$ cat config.mk
export PLATFORM = asap7
export DESIGN_NAME = spi2mem_master
export DESIGN_NICKNAME = d
export VERILOG_FILES = /design/src/rtl/spi2mem_master.sv
export SDC_FILE = /design/constraint.sdc
export NUM_CORES = 1
export LEC_CHECK = 0
export BUFFER_PORTS_ARGS = -buffer_cell BUFx2_ASAP7_75t_R
export CAP_MARGIN = 5
export CORE_MARGIN = 1.2
export CORE_UTILIZATION = 45
export CORNER = TC
export CTS_CLUSTER_DIAMETER = 8
export DETAILED_ROUTE_END_ITERATION = 6
export PLACE_DENSITY = 0.75
export SLEW_MARGIN = 20
export SYNTH_ARGS = -nofsm -noshare
export SYNTH_HDL_FRONTEND = slang
export SYNTH_SLANG_ARGS = --single-unit
$ cat constraint.sdc
# times in ps, capacitances in fF
create_clock -name clk -period 342 [get_ports clk]
set_input_delay 51.3 -clock clk [delete_from_list [all_inputs] [get_ports clk]]
set_output_delay 51.3 -clock clk [all_outputs]
set_load 3 [all_outputs]
$ cat src/rtl/spi2mem_master.sv
// spi2mem_master: SPI mode-0 master that reads one WIDTH-bit word from a
// memory-mapped SPI slave while shifting a WIDTH-bit word out on mosi.
// spi_clk and cs_n are derived from clk by dividing it down; each SPI
// half-period is CLK_DIV clk cycles.
//
// Ports:
//   clk      system clock, rising edge
//   reset    asynchronous, active-high
//   start    transfer request, sampled in IDLE and in the last GAP cycle
//   tx_data  word to send, latched when start is accepted
//   busy     high while a transfer is in flight
//   done     one-cycle pulse, rx_data valid from this cycle
//   rx_data  last complete received word
//   spi_clk  SPI clock (idles low), registered
//   cs_n     chip select, active-low, registered
//   mosi     serial data out, MSB first, registered
//   miso     serial data in, sampled on spi_clk rising edges
//
// state | meaning
// IDLE  | bus idle, waiting for start
// LEAD  | cs_n low, first bit on mosi, spi_clk low for one half-period
// SHIFT | spi_clk toggling; sample on rise, shift out on fall
// TRAIL | spi_clk low, cs_n still low for one half-period
// GAP   | cs_n high for CLK_DIV cycles so the slave can reload its snapshot

module spi2mem_master #(
  parameter int WIDTH   = 16,
  parameter int CLK_DIV = 4
) (
  input  logic             clk,
  input  logic             reset,
  input  logic             start,
  input  logic [WIDTH-1:0] tx_data,
  output logic             busy,
  output logic             done,
  output logic [WIDTH-1:0] rx_data,
  output logic             spi_clk,
  output logic             cs_n,
  output logic             mosi,
  input  logic             miso
);

  localparam int HP_W = (CLK_DIV > 1) ? $clog2(CLK_DIV) : 1;
  localparam int BC_W = $clog2(WIDTH + 1);
  localparam logic [HP_W-1:0] HP_LAST = HP_W'(CLK_DIV - 1);
  localparam logic [BC_W-1:0] BC_LAST = BC_W'(WIDTH);

  typedef enum logic [2:0] {
    S_IDLE,
    S_LEAD,
    S_SHIFT,
    S_TRAIL,
    S_GAP
  } state_t;

  state_t           state_q, state_d;
  logic [HP_W-1:0]  hp_q, hp_d;
  logic [BC_W-1:0]  bc_q, bc_d;
  logic [WIDTH-1:0] tx_q, tx_d;
  logic [WIDTH-1:0] rx_q, rx_d;
  logic [WIDTH-1:0] rx_data_q, rx_data_d;
  logic             spi_clk_q, spi_clk_d;
  logic             cs_n_q, cs_n_d;
  logic             mosi_q, mosi_d;
  logic             busy_q, busy_d;
  logic             done_q, done_d;
  logic [HP_W-1:0]  hp_next;
  logic             accept;

  always_comb begin
    state_d   = state_q;
    hp_d      = hp_q;
    bc_d      = bc_q;
    tx_d      = tx_q;
    rx_d      = rx_q;
    rx_data_d = rx_data_q;
    spi_clk_d = spi_clk_q;
    cs_n_d    = cs_n_q;
    mosi_d    = mosi_q;
    busy_d    = busy_q;
    done_d    = 1'b0;
    accept    = 1'b0;
    hp_next   = (hp_q == HP_LAST) ? '0 : hp_q + 1'b1;

    case (state_q)
      S_IDLE: begin
        cs_n_d    = 1'b1;
        spi_clk_d = 1'b0;
        mosi_d    = 1'b0;
        busy_d    = 1'b0;
        accept    = start;
      end
      S_LEAD: begin
        cs_n_d = 1'b0;
        busy_d = 1'b1;
        mosi_d = tx_q[WIDTH-1];
        hp_d   = hp_next;
        if (hp_q == HP_LAST) state_d = S_SHIFT;
      end
      S_SHIFT: begin
        hp_d = hp_next;
        // spi_clk toggles on the first cycle of every half-period
        if (hp_q == '0) begin
          spi_clk_d = ~spi_clk_q;
          if (!spi_clk_q) begin
            rx_d = {rx_q[WIDTH-2:0], miso};
            bc_d = bc_q + 1'b1;
          end else if (bc_q == BC_LAST) begin
            // falling edge after the last sample closes the frame
            mosi_d  = 1'b0;
            state_d = S_TRAIL;
          end else begin
            tx_d   = tx_q << 1;
            mosi_d = tx_q[WIDTH-2];
          end
        end
      end
      S_TRAIL: begin
        hp_d = hp_next;
        if (hp_q == '0) begin
          cs_n_d  = 1'b1;
          state_d = S_GAP;
        end
      end
      S_GAP: begin
        hp_d = hp_next;
        if (hp_q == HP_LAST) begin
          rx_data_d = rx_q;
          done_d    = 1'b1;
          busy_d    = 1'b0;
          state_d   = S_IDLE;
          // a start in the done cycle chains directly, keeping cs_n high
          // for exactly CLK_DIV cycles between frames
          accept    = start;
        end
      end
      default: state_d = S_IDLE;
    endcase

    if (accept) begin
      tx_d    = tx_data;
      rx_d    = '0;
      bc_d    = '0;
      hp_d    = '0;
      state_d = S_LEAD;
    end
  end

  always_ff @(posedge clk or posedge reset) begin
    if (reset) begin
      state_q   <= S_IDLE;
      hp_q      <= '0;
      bc_q      <= '0;
      tx_q      <= '0;
      rx_q      <= '0;
      rx_data_q <= '0;
      spi_clk_q <= 1'b0;
      cs_n_q    <= 1'b1;
      mosi_q    <= 1'b0;
      busy_q    <= 1'b0;
      done_q    <= 1'b0;
    end else begin
      state_q   <= state_d;
      hp_q      <= hp_d;
      bc_q      <= bc_d;
      tx_q      <= tx_d;
      rx_q      <= rx_d;
      rx_data_q <= rx_data_d;
      spi_clk_q <= spi_clk_d;
      cs_n_q    <= cs_n_d;
      mosi_q    <= mosi_d;
      busy_q    <= busy_d;
      done_q    <= done_d;
    end
  end

  assign busy    = busy_q;
  assign done    = done_q;
  assign rx_data = rx_data_q;
  assign spi_clk = spi_clk_q;
  assign cs_n    = cs_n_q;
  assign mosi    = mosi_q;

endmodule

$ cat asap7_excerpts/config.mk
# From asap7/config.mk (excerpt)
# A value set with ?= is a default, which the design's own settings replace.
export DONT_USE_CELLS          = *x1p*_ASAP7* *xp*_ASAP7*
export DONT_USE_CELLS          += SDF* ICG*
export IO_PLACER_H             ?= M4
export IO_PLACER_V             ?= M5
export PLACE_DENSITY ?= 0.60
export MIN_ROUTING_LAYER       ?= M2
export MIN_CLK_ROUTING_LAYER   ?= M4
export MAX_ROUTING_LAYER       ?= M7
$ cat asap7_excerpts/tech.lef
# From asap7/lef/asap7_tech_1x_201209.lef (excerpt)
LAYER M2
  TYPE ROUTING ;
  DIRECTION HORIZONTAL ;
  WIDTH 0.018 ;
  PITCH 0.045 0.036 ;
END M2
LAYER M3
  TYPE ROUTING ;
  DIRECTION VERTICAL ;
  PITCH 0.036 ;
  WIDTH 0.018 ;
END M3
LAYER M4
  TYPE ROUTING ;
  DIRECTION HORIZONTAL ;
  PITCH 0.048 ;
  WIDTH 0.024 ;
END M4
LAYER M5
  TYPE ROUTING ;
  DIRECTION VERTICAL ;
  PITCH 0.048 ;
  WIDTH 0.024 ;
END M5
LAYER M6
  TYPE ROUTING ;
  DIRECTION HORIZONTAL ;
  PITCH 0.064 ;
  WIDTH 0.032 ;
END M6
LAYER M7
  TYPE ROUTING ;
  DIRECTION VERTICAL ;
  PITCH 0.064 ;
  WIDTH 0.032 ;
  TYPE ROUTING ;
  DIRECTION VERTICAL ;
END M7
# From asap7/lef/asap7sc7p5t_28_R_1x_220121a.lef (excerpt)
SITE asap7sc7p5t
  CLASS CORE ;
  SIZE 0.054 BY 0.270 ;
END asap7sc7p5t
$ cat asap7_excerpts/setRC.tcl
# From asap7/setRC.tcl (excerpt)
# Resistance in kohm and capacitance in fF, per um of wire. Final timing uses extracted values instead.
set_layer_rc -layer M2 -resistance 4.62311E-02 -capacitance 1.84542E-01
set_layer_rc -layer M3 -resistance 3.63251E-02 -capacitance 1.53955E-01
set_layer_rc -layer M4 -resistance 2.03083E-02 -capacitance 1.89434E-01
set_layer_rc -layer M5 -resistance 1.93005E-02 -capacitance 1.71593E-01
set_layer_rc -layer M6 -resistance 1.18619E-02 -capacitance 1.76146E-01
set_layer_rc -layer M7 -resistance 1.25311E-02 -capacitance 1.47030E-01
set_wire_rc -signal -resistance 3.23151E-02 -capacitance 1.73323E-01
set_wire_rc -clock -resistance 5.13971E-02 -capacitance 1.44549E-01
$ cat asap7_excerpts/cells.lib
/* Excerpt of the cell library that the flow read, with its values unchanged. Cells: for some kinds
   of gate, the type with the most total area after synthesis of run 1. It also covers part of the
   worst setup path after layout of run 1. Some of that path's arcs have their delay table, with
   only the index points near the path's slews and loads. Of an arc's conditions, only those that
   set its delay on the path are kept. Further tables are examples, with their first few index
   points only. All files have the units and conditions of the first. Everything else is left out.
   */
/* asap7/lib/NLDM/asap7sc7p5t_AO_RVT_TT_nldm_211120.lib.gz */
library (asap7sc7p5t_AO_RVT_TT_nldm_211120) {
  delay_model : table_lookup;
  capacitive_load_unit (1,ff);
  leakage_power_unit : "1pW";
  time_unit : "1ps";
  voltage_unit : "1V";
  nom_temperature : 25;
  nom_voltage : 0.7;
  operating_conditions (PVT_0P7V_25C) {
    process : 1;
    temperature : 25;
    voltage : 0.7;
  }
  lu_table_template (delay_template_7x7_x1) {
    variable_1 : input_net_transition;
    variable_2 : total_output_net_capacitance;
  }
  cell (AOI221x1_ASAP7_75t_R) {
    area : 0.20412;
    leakage_power () {
      value : 109.734;
    }
    pin (Y) {
      direction : output;
      function : "(!A1 * !B1 * !C) + (!A1 * !B2 * !C) + (!A2 * !B1 * !C) + (!A2 * !B2 * !C)";
      timing () {
        related_pin : "B1";
        timing_sense : negative_unate;
        timing_type : combinational;
        when : "(A1 * !A2 * B2 * !C)";
        cell_fall (delay_template_7x7_x1) {
          index_1 ("40, 80, 160, 320");
          index_2 ("0.72, 1.44");
          values ( \
            "23.0594, 28.3183", \
            "30.3744, 37.4575", \
            "40.8676, 49.9612", \
            "55.4482, 67.1806" \
          );
        }
      }
    }
    pin (A1) {
      direction : input;
      capacitance : 0.882277;
    }
    pin (A2) {
      direction : input;
      capacitance : 0.835462;
    }
    pin (B1) {
      direction : input;
      capacitance : 0.88196;
    }
    pin (B2) {
      direction : input;
      capacitance : 0.841105;
    }
    pin (C) {
      direction : input;
      capacitance : 0.869254;
    }
  }
}
/* asap7/lib/NLDM/asap7sc7p5t_INVBUF_RVT_TT_nldm_220122.lib.gz */
library (asap7sc7p5t_INVBUF_RVT_TT_nldm_211120) {
  lu_table_template (delay_template_7x7_x1) {
    variable_1 : input_net_transition;
    variable_2 : total_output_net_capacitance;
  }
  cell (BUFx3_ASAP7_75t_R) {
    area : 0.08748;
    pin (Y) {
      direction : output;
      function : "A";
      timing () {
        related_pin : "A";
        timing_sense : positive_unate;
        timing_type : combinational;
        cell_fall (delay_template_7x7_x1) {
          index_1 ("10, 20, 40");
          index_2 ("11.52, 23.04, 46.08");
          values ( \
            "30.9962, 43.6936, 68.7655", \
            "34.4761, 47.1618, 72.2073", \
            "41.1153, 53.6814, 78.6843" \
          );
        }
      }
    }
    pin (A) {
      direction : input;
      capacitance : 0.62959;
    }
  }
}
/* asap7/lib/NLDM/asap7sc7p5t_OA_RVT_TT_nldm_211120.lib.gz */
library (asap7sc7p5t_OA_RVT_TT_nldm_211120) {
  cell (OAI22x1_ASAP7_75t_R) {
    area : 0.1458;
    leakage_power () {
      value : 175.944;
    }
    pin (Y) {
      direction : output;
      function : "(!A1 * !A2) + (!B1 * !B2)";
    }
    pin (A1) {
      direction : input;
      capacitance : 1.07027;
    }
    pin (A2) {
      direction : input;
      capacitance : 1.2082;
    }
    pin (B1) {
      direction : input;
      capacitance : 0.978748;
    }
    pin (B2) {
      direction : input;
      capacitance : 1.12179;
    }
  }
}
/* asap7/lib/NLDM/asap7sc7p5t_SEQ_RVT_TT_nldm_220123.lib */
library (asap7sc7p5t_SEQ_RVT_TT_nldm_220123) {
  lu_table_template (delay_template_7x7) {
    variable_1 : input_net_transition;
    variable_2 : total_output_net_capacitance;
  }
  power_lut_template (passive_power_template_7x1) {
    variable_1 : input_transition_time;
  }
  cell (DFFASRHQNx1_ASAP7_75t_R) {
    area : 0.37908;
    leakage_power () {
      value : 288.555;
    }
    pin (QN) {
      direction : output;
      function : "IQN";
      timing () {
        related_pin : "CLK";
        timing_sense : non_unate;
        timing_type : rising_edge;
        cell_rise (delay_template_7x7) {
          index_1 ("20, 40, 80");
          index_2 ("5.76, 11.52");
          values ( \
            "84.197, 108.496", \
            "89.7751, 114.05", \
            "97.6775, 121.97" \
          );
        }
      }
    }
    pin (CLK) {
      direction : input;
      capacitance : 0.462899;
      internal_power () {
        when : "(!D * !RESETN * !SETN * !QN)";
        rise_power (passive_power_template_7x1) {
          index_1 ("5, 10");
          values ( \
            "0.267014, 0.264108" \
          );
        }
      }
    }
    pin (D) {
      direction : input;
      capacitance : 0.561679;
    }
    pin (RESETN) {
      direction : input;
      capacitance : 0.73979;
    }
    pin (SETN) {
      direction : input;
      capacitance : 1.07945;
    }
    ff (IQN,IQNN) {
      clear : "!SETN";
      clocked_on : "CLK";
      next_state : "!D";
      preset : "!RESETN";
    }
  }
}
/* asap7/lib/NLDM/asap7sc7p5t_SIMPLE_RVT_TT_nldm_211120.lib.gz */
library (asap7sc7p5t_SIMPLE_RVT_TT_nldm_211120) {
  lu_table_template (delay_template_7x7_x1) {
    variable_1 : input_net_transition;
    variable_2 : total_output_net_capacitance;
  }
  cell (NAND2x1_ASAP7_75t_R) {
    area : 0.08748;
    pin (Y) {
      direction : output;
      function : "(!A) + (!B)";
      timing () {
        related_pin : "B";
        timing_sense : negative_unate;
        timing_type : combinational;
        cell_fall (delay_template_7x7_x1) {
          index_1 ("80, 160");
          index_2 ("0.72, 1.44, 2.88, 5.76");
          values ( \
            "15.9811, 21.3879, 30.0204, 43.0511", \
            "19.2702, 26.6206, 38.4652, 56.308" \
          );
        }
      }
    }
    pin (A) {
      direction : input;
      capacitance : 0.990183;
    }
    pin (B) {
      direction : input;
      capacitance : 0.990331;
    }
  }
  cell (NOR2x2_ASAP7_75t_R) {
    area : 0.1458;
    pin (Y) {
      direction : output;
      function : "(!A * !B)";
      timing () {
        related_pin : "B";
        timing_sense : negative_unate;
        timing_type : combinational;
        cell_rise (delay_template_7x7_x1) {
          index_1 ("40, 80");
          index_2 ("5.76, 11.52, 23.04");
          values ( \
            "27.949, 39.6375, 62.1807", \
            "36.6688, 52.0416, 75.9927" \
          );
        }
      }
    }
    pin (A) {
      direction : input;
      capacitance : 1.93079;
    }
    pin (B) {
      direction : input;
      capacitance : 2.05083;
    }
  }
  cell (OR4x1_ASAP7_75t_R) {
    area : 0.10206;
    pin (Y) {
      direction : output;
      function : "(A) + (B) + (C) + (D)";
      timing () {
        related_pin : "D";
        timing_sense : positive_unate;
        timing_type : combinational;
        cell_fall (delay_template_7x7_x1) {
          index_1 ("20, 40");
          index_2 ("0.72, 1.44");
          values ( \
            "39.549, 43.6281", \
            "42.9612, 47.0284" \
          );
        }
      }
    }
    pin (A) {
      direction : input;
      capacitance : 0.596175;
    }
    pin (B) {
      direction : input;
      capacitance : 0.551855;
    }
    pin (C) {
      direction : input;
      capacitance : 0.547777;
    }
    pin (D) {
      direction : input;
      capacitance : 0.567232;
    }
  }
}
**The excerpt's cells in the synthesized netlist of run 1**

Cells by type:

| cell type | number | area of all instances (um^2) |
|---|---|---|
| DFFASRHQNx1 | 63 | 23.882 |
| AOI221x1 | 15 | 3.062 |
| OAI22x1 | 16 | 2.333 |
| NAND2x1 | 20 | 1.750 |
| BUFx3 | 5 | 0.437 |
| OR4x1 | 2 | 0.204 |
| NOR2x2 | 1 | 0.146 |
| other types (28) | 161 | 14.959 |
| total | 283 | 46.773 |

**Worst setup path after layout of run 1, arc by arc**

With extracted wires. A load is pins plus wire; the timer also models wire resistance, so a delay can differ from the table's value at that load.

- Path type: reg2reg
- Clock arrival at the launching flip-flop: 62.8 ps

Arc by arc:

| cell type | timing arc | edge in and out | wire delay to the input (ps) | input transition (ps) | load capacitance (fF) | cell delay (ps) |
|---|---|---|---|---|---|---|
| DFFASRHQNx1 | CLK->QN | rise->rise | 0.0 | 36.5 | 10.10 | 106.2 |
| NAND2x1 | B->Y | rise->fall | 1.7 | 104.6 | 2.57 | 30.5 |
| OR4x1 | D->Y | fall->fall | 0.1 | 38.8 | 0.67 | 42.5 |
| BUFx3 | A->Y | fall->fall | 0.0 | 14.3 | 14.50 | 33.1 |
| NOR2x2 | B->Y | fall->rise | 4.0 | 42.7 | 15.59 | 47.3 |
| AOI221x1 | B1->Y | rise->fall | 2.3 | 80.2 | 0.91 | 32.2 |

- Arrival: 362.9 ps
- Data required time: 395.2 ps
- Path slack: 32.4 ps

==> results of run 1 <==
[cell type report]
class                           instances  area (um^2)  share of cell area (%)
Clock buffer                           10        0.860                    1.58
Clock inverter                          6        0.525                   0.966
Tap cell                               74         2.16                    3.97
Tie cell                               63         2.76                    5.07
Inverter                               48         2.11                    3.89
Sequential cell                        63         23.9                    43.9
Timing Repair Buffer                   52         3.98                    7.32
Multi-Input combinational cell        149         18.1                    33.3
[registers in the layout (all words and copies together) (netlist names)]
signal and flops:
cs_n 1, tx_q 16, mosi 1, hp_q 2
bc_q 5, rx_data 16, busy 1, state_q 3
spi_clk 1, rx_q 16, done 1
[metal layers]
| metal | part of all wire, % | global-route usage (%) |
|---|---|---|
| M6 | 0 | 0 |
| M2 | 41 | 14.0 |
| M7 | 0 | 0 |
| M4 | 6.7 | 1.87 |
| M3 | 50 | 11.6 |
| M5 | 2.3 | 1.90 |
[synth_stat cells (2+ instances only)]
| cell type | instances |
|---|---|
| OR4x1 | 2 |
| XNOR2x2 | 2 |
| OAI22x1 | 16 |
| NOR2x1 | 5 |
| AOI221x1 | 15 |
| OA21x2 | 22 |
| AO32x1 | 3 |
| AND3x1 | 5 |
| AND2x2 | 5 |
| OAI21x1 | 6 |
| AO21x1 | 6 |
| NAND2x2 | 2 |
| BUFx3 | 5 |
| DFFASRHQNx1 | 63 |
| INVx1 | 48 |
| OR2x2 | 3 |
| BUFx2 | 5 |
| NAND2x1 | 20 |
| BUFx6f | 11 |
| AND4x1 | 2 |
| OR3x1 | 5 |
| OA211x2 | 19 |
[timing repair]
action / 4_1_cts / 5_1_grt
hold buffers: 0 / 3
hold endpoints to repair: 0 / 3
endpoints found under the setup margin: 0 / 0
[critical path, cell delays in order (launching register included)]
cell and delay, ps:
DFFASRHQNx1 106, NAND2x1 30, OR4x1 42, BUFx3 33
NOR2x2 47, AOI221x1 32
[path summary, 6_finish.rpt]
| check | from | to | slack [ps] | cells past startpoint |
|---|---|---|---|---|
| max | state_q[2]$_DFFE_PP0P_ | tx_q[14]$_DFFE_PP0P_ | 32 | 5 |
| min | tx_data[6] | tx_q[6]$_DFFE_PP0P_ | 6 | 3 |
| max reg2reg | state_q[2]$_DFFE_PP0P_ | tx_q[14]$_DFFE_PP0P_ | 32 | 5 |
| min reg2reg | tx_q[10]$_DFFE_PP0P_ | tx_q[11]$_DFFE_PP0P_ | 52 | 1 |
| max in group asynchronous | reset | rx_data[2]$_DFFE_PP0P_ | 234 | 3 |
| min in group asynchronous | reset | state_q[0]$_DFFE_PP0P_ | 11 | 2 |
[where the power goes]
part / total [mW] / switching [mW] / internal [mW]
registers: 0.152 / 0.00178 / 0.150
clock network: 0.134 / 0.0866 / 0.0471
logic: 0.0171 / 0.0121 / 0.00495
total: 0.303 / 0.101 / 0.202
[cells by family after synthesis]
kind of cell | after synthesis | share of synthesized area, %
compound gates | 92 | 26.1
xor+xnor | 3 | 1.03
buf+inv | 70 | 10.2
flops | 63 | 51.1
other cells | 1 | 0.0935
simple gates | 54 | 11.5
[stage by stage]
stage | instances | util [%] | hold WS, ps
after floorplan | 345 | - | 54.7
after global placement | 446 | 52.0 | 58.9
after detailed placement | 446 | 52.0 | 59.9
after CTS | 462 | 53.4 | 1.32
after global routing | 465 | 53.6 | 0.0649
final | 465 | 53.6 | 5.68
==> reports/metrics.csv, run 1 <==
stage,metric,value,unit
synthesis,synth.avg_cell_area,0.165,um^2
grt,grt-ovfl-total,0,
final_layout,syn2layout_area_growth,16.2,%
final_layout,nNetsFinal,406,
final_layout,antenna_cells,0,
power,peakVddDrop,2.30,mV
sta,slew_viol_final,0,
sta,relSlewSlack,54.7,%
detailed_routing,wl_m2,304,um
sta,skew,6.67,ps
critical_path,crit_type,reg -> reg,
power,p_leak,41.7,nW
detailed_routing,drc_errors,0,
power,totalPowerFinal,0.303,mW
detailed_routing,dr_wl_m3,374,um
sta,finalSetupTns,0,ps
synthesis,ys_seq_area_share,51.1,%
placed_design,portBuffers,40,
synthesis,syn_area,46.8,um^2
placed_design,placed_cell_area,52.8,um^2
floorplan,coreArea,101,um^2
detailed_routing,first_iter_violations,103,
synthesis,async_flop_share,100,%
sta,worst_pin_slew,145,ps
sta,fin_crit_sh,90.5,%
synthesis,yosys_warnings,1,
floorplan,fp.dieH,12.6,um
grt,grt_pass1_wl,1290,um
sta,setup_slack,32.4,ps
critical_path,critical_path_arrival,363,ps
power,pwr_density_cell,5570,mW/mm^2
detailed_routing,dr_total_vias,2976,
final_layout,final_area,54.4,um^2
sta,finalSetupViolations,0,
sta,rsz0062_at_grt,no,
critical_path,cp_data_required_time,395,ps
synthesis,yosys.area.top_type,DFFASRHQNx1,
grt,grt_start_max_net_pins,35,
critical_path,cp-end-kind,flop,
cts,cts_tree,built,
cts,clock-sinks,63,
synthesis,synth_cell_type_count,35,
placed_design,pre_cts_ws,46.7,ps
cts,cts_max_path_buffers,2,
sta,period_needed,310,ps
detailed_routing,dr.pass1.iters,2,
floorplan,rows,37,
detailed_routing,via_per_inst,6.40,
synthesis,synth_top_area_share,51.1,%
detailed_routing,wl_m4,50,um
cts,cts_root_buf,BUFx2,
cts,cts_setup_buffers,0,
detailed_routing,drtAntennaViolNets,0,
detailed_routing,drt_wl_total,747,um
cts,clkTransAtPathRegs,36,ps
sta,finalHoldViolCount,0,
critical_path,cp-start-kind,flop,
grt,grt_pass1_vias,2765,
final_layout,drive_above_1_share,32.7,%
placed_design,place_congestion,0.511,
synthesis,synth_ff_type,DFFASRHQNx1,
floorplan,io_pins,41,
grt,grt_usage,5.99,%
cts,htree_levels,3,
cts,clk_latency,63,ps
run_status,outcome,"finished, final reports clean",
placed_design,dp_hpwl,517,um
final_layout,num-fill-cells,541,
worst_hold_path,hold_class,in -> reg,
final_layout,final_cell_mix,"63 x DFFASRHQNx1, 63 x TIEHIx1, 52 x BUFx2, 47 x INVx1, 22 x OA21x2",
synthesis,netlist_instances,283,
cts,cts_resized,0,
synthesis,synth-seq-cells,63,
cts,cts-buffers-inserted,9,
sta,fmax,3.23,GHz
detailed_routing,wl_per_cell,1.61,um
synthesis,ys_top_cells_by_area,"DFFASRHQNx1 51%, AOI221x1 6.5%, OAI22x1 5.0%",
floorplan,die_w,12.6,um
job,drv_cap,0,
critical_path,cp_max_fo,19,
floorplan,initial_core_util,46.1,%
floorplan,dieArea,159,um^2
(Power assumes the default switching activity.)
==> inputs of run 2 (changes only) <==
--- a/config.mk
+++ b/config.mk
@@ -12,6 +12,7 @@
 export CORNER = TC
 export CTS_CLUSTER_DIAMETER = 8
 export DETAILED_ROUTE_END_ITERATION = 6
+export HOLD_SLACK_MARGIN = 6.0
 export PLACE_DENSITY = 0.75
 export SLEW_MARGIN = 20
 export SYNTH_ARGS = -nofsm -noshare
==> constraint.sdc (replaced) <==
# times in ps, capacitances in fF
create_clock -name clk -period 342 [get_ports clk]
set_input_delay 0 -clock clk [delete_from_list [all_inputs] [get_ports clk]]
set_output_delay 0 -clock clk [all_outputs]
set_load 3 [all_outputs]
==> run 2 against run 1 <==
Register-to-register slack better by 2 ps. First-iteration DRC count is 37% higher. Combinational power is 64% higher. Global-route usage is 0.62 points higher. Sequential cell count stayed put. Via count is 11% higher. Sequential power hardly changed. Final cell count is 17% higher. Critical path type unchanged. Hold slack better by 8.5 ps.
==> reports/metrics.csv, run 2 (synthesis gave the netlist of run 1 again) <==
stage,metric,value,unit,change
critical_path,crit_top_cell,BUFx3,,
detailed_routing,wl_m4,63,um,+26%
critical_path,worstPathCellList,BUFx3 > NAND2x1 > OR4x1 > BUFx3 > NOR2x2 > AOI221x1 > BUFx2,,
floorplan,fp.dieH,12.6,um,unchanged
final_layout,final_area,60.3,um^2,+11%
sta,finalSetupViolations,0,,unchanged
placed_design,place_congestion,0.514,,+0.55%
grt,grt-ovfl-total,0,,unchanged
power,swShare,29.9,%,-3.3 points
power,combPwrFrac,8.4,%,+2.7 points
floorplan,initial_core_util,46.1,%,unchanged
sta,relSlewSlack,57.7,%,+3.0 points
floorplan,die_w,12.6,um,unchanged
critical_path,cp_max_fo,19,,unchanged
placed_design,pre_cts_ws,60.8,ps,+14.1 ps
power,totalPowerFinal,0.333,mW,+9.8%
power,p_sw,0.0994,mW,-1.1%
cts,clock-sinks,63,,unchanged
placed_design,dp_hpwl,547,um,+5.8%
cts,clkTransAtPathRegs,33,ps,-4 ps
critical_path,worstRegToRegCells,7,,+2
detailed_routing,dr.pass1.iters,4,,+2
grt,grt_pass1_wl,1420,um,+9.8%
cts,htree_levels,3,,unchanged
grt,grt_start_max_net_pins,35,,unchanged
sta,skew,5.82,ps,-0.854 ps
critical_path,critPathSlowestCell,DFFASRHQNx1,,
sta,finalSetupTns,0,ps,unchanged
power,p_clk_share,45.8,%,+1.7 points
power,pwr_density_cell,5520,mW/mm^2,-0.93%
final_layout,final_cells,543,,+17%
detailed_routing,dr_total_vias,3299,,+11%
detailed_routing,dr_wl_m3,418,um,+12%
final_layout,drive_above_1_share,43.9,%,+11 points
floorplan,io_pins,41,,unchanged
final_layout,final_core_util,59.4,%,+5.8 points
power,intPower,0.233,mW,+15%
cts,clk_latency,62,ps,about the same
detailed_routing,drtAntennaViolNets,0,,unchanged
power,peakVddDrop,2.46,mV,+7.0%
grt,grt_pass1_vias,3220,,+16%
job,drv_cap,0,,unchanged
critical_path,cp-start-kind,flop,,
grt,grt_usage,6.61,%,+0.62 points
placed_design,placed_cell_area,53.0,um^2,+0.55%
cts,cts_tree,built,,
final_layout,final_cell_mix,"127 x BUFx2, 63 x DFFASRHQNx1, 63 x TIEHIx1, 47 x INVx1, 22 x OA21x2",,
critical_path,crit_type,reg -> reg,,
final_layout,nNetsFinal,484,,+19%
worst_hold_path,hold_class,in -> reg,,
detailed_routing,first_iter_violations,141,,+37%
sta,fin_crit_sh,89.9,%,-0.66 points
detailed_routing,via_per_inst,6.08,,-5.1%
floorplan,dieArea,159,um^2,unchanged
critical_path,crit_cells,7,,+2
power,p_leak,48.9,nW,+17%
final_layout,num-fill-cells,508,,-6.1%
power,pwr-share-seq,45.7,%,-4.5 points
placed_design,dp_cells,450,,+0.90%
floorplan,coreArea,101,um^2,unchanged
detailed_routing,drt_wl_total,822,um,+10%
run_status,outcome,"finished, final reports clean",,
worst_hold_path,holdPathStages,6,,+3
final_layout,final_common_cell,BUFx2,,
critical_path,worst_path_largest_cell_delay,66,ps,-40 ps
cts,cts_resized,0,,unchanged
cts,cts_root_buf,BUFx2,,
critical_path,critical_path_arrival,366,ps,+3 ps
critical_path,path_delay_family,simple AND/OR/NAND/NOR gates,,
placed_design,portBuffers,40,,unchanged
critical_path,cp_data_required_time,401,ps,+6 ps
sta,period_needed,307,ps,-2.27 ps
detailed_routing,drc_errors,0,,unchanged
floorplan,rows,37,,unchanged
sta,slew_viol_final,0,,unchanged
sta,worst_pin_slew,135,ps,-9.55 ps
final_layout,syn2layout_area_growth,28.8,%,
sta,timing.hold.ws,14.2,ps,+8.49 ps
sta,setup_slack,34.6,ps,+2.27 ps
critical_path,cp-end-kind,flop,,
sta,fmax,3.25,GHz,+0.74%
sta,rsz0062_at_grt,no,,
sta,finalHoldViolCount,0,,unchanged
cts,cts_max_path_buffers,2,,unchanged
detailed_routing,wl_per_cell,1.51,um,-5.8%
final_layout,antenna_cells,0,,unchanged
critical_path,crit_buf_inv,3,,+2
detailed_routing,wl_m2,316,um,+3.9%
cts,cts-buffers-inserted,9,,unchanged
==> run 2: cell types whose count changed in the layout (fill, tap and decap cells not counted) <==
cell    change
BUFx10      +2
BUFx2      +75
BUFx3       +5
BUFx6f      -1
INVx3       -2
INVx6       -1
==> run 2: path summary, 6_finish.rpt <==
check | from | endpoint | slack, ps
worst min register to register | tx_q[12]$_DFFE_PP0P_ | tx_q[13]$_DFFE_PP0P_ | 58
worst min-delay path | start | hp_q[1]$_DFFE_PP0P_ | 14
max in group asynchronous | reset | tx_q[3]$_DFFE_PP0P_ | 233
min in group asynchronous | reset | cs_n$_DFFE_PP1P_ | 15
worst max-delay path | state_q[0]$_DFFE_PP0P_ | tx_q[14]$_DFFE_PP0P_ | 35
worst max register to register | state_q[0]$_DFFE_PP0P_ | tx_q[14]$_DFFE_PP0P_ | 35
==> run 2: what timing repair did <==
action | CTS | global route
endpoints found under the hold margin | 50 | 1
hold buffers | 76 | 1
setup buffers | 0 | 0
endpoints found under the setup margin | 0 | 0
==> run 2: power groups by stage <==
| stage | Clock [mW] | Combinational (mW) | Sequential, mW |
|---|---|---|---|
| after CTS | 0.154 | 0.0274 | 0.152 |
| after floorplan | 0 | 0.0109 | 0.158 |
| after global placement | 0 | 0.0160 | 0.158 |
| after global routing | 0.161 | 0.0300 | 0.152 |
| after detailed placement | 0 | 0.0162 | 0.158 |
| final | 0.152 | 0.0281 | 0.152 |
==> run 2: layout make-up <==
| class | count | area (um^2) | area share, % |
|---|---|---|---|
| clock buffers | 13 | 1.34 | 2.23 |
| clock inverters | 3 | 0.262 | 0.436 |
| inverters | 48 | 2.11 | 3.51 |
| multi-input cells | 149 | 18.1 | 30.0 |
| flip-flops and latches | 63 | 23.9 | 39.6 |
| well taps | 74 | 2.16 | 3.58 |
| tie cells | 63 | 2.76 | 4.57 |
| repair buffers | 130 | 9.67 | 16.0 |
==> run 2: layer usage <==
layer	track usage (%)	share of wire (%)	vias to the layer above
M3	13.7	51	158
M5	2.02	2.8	0
M6	0	0	0
M7	0	0	-
M1	-	-	1273
M4	2.06	7.7	23
M2	14.4	38	1845
==> run 2: worst register-to-register path: stages, from the launching register on <==
cell and delay (ps):
DFFASRHQNx1 66, BUFx3 32, NAND2x1 20, OR4x1 41
BUFx3 34, NOR2x2 52, AOI221x1 32, BUFx2 27
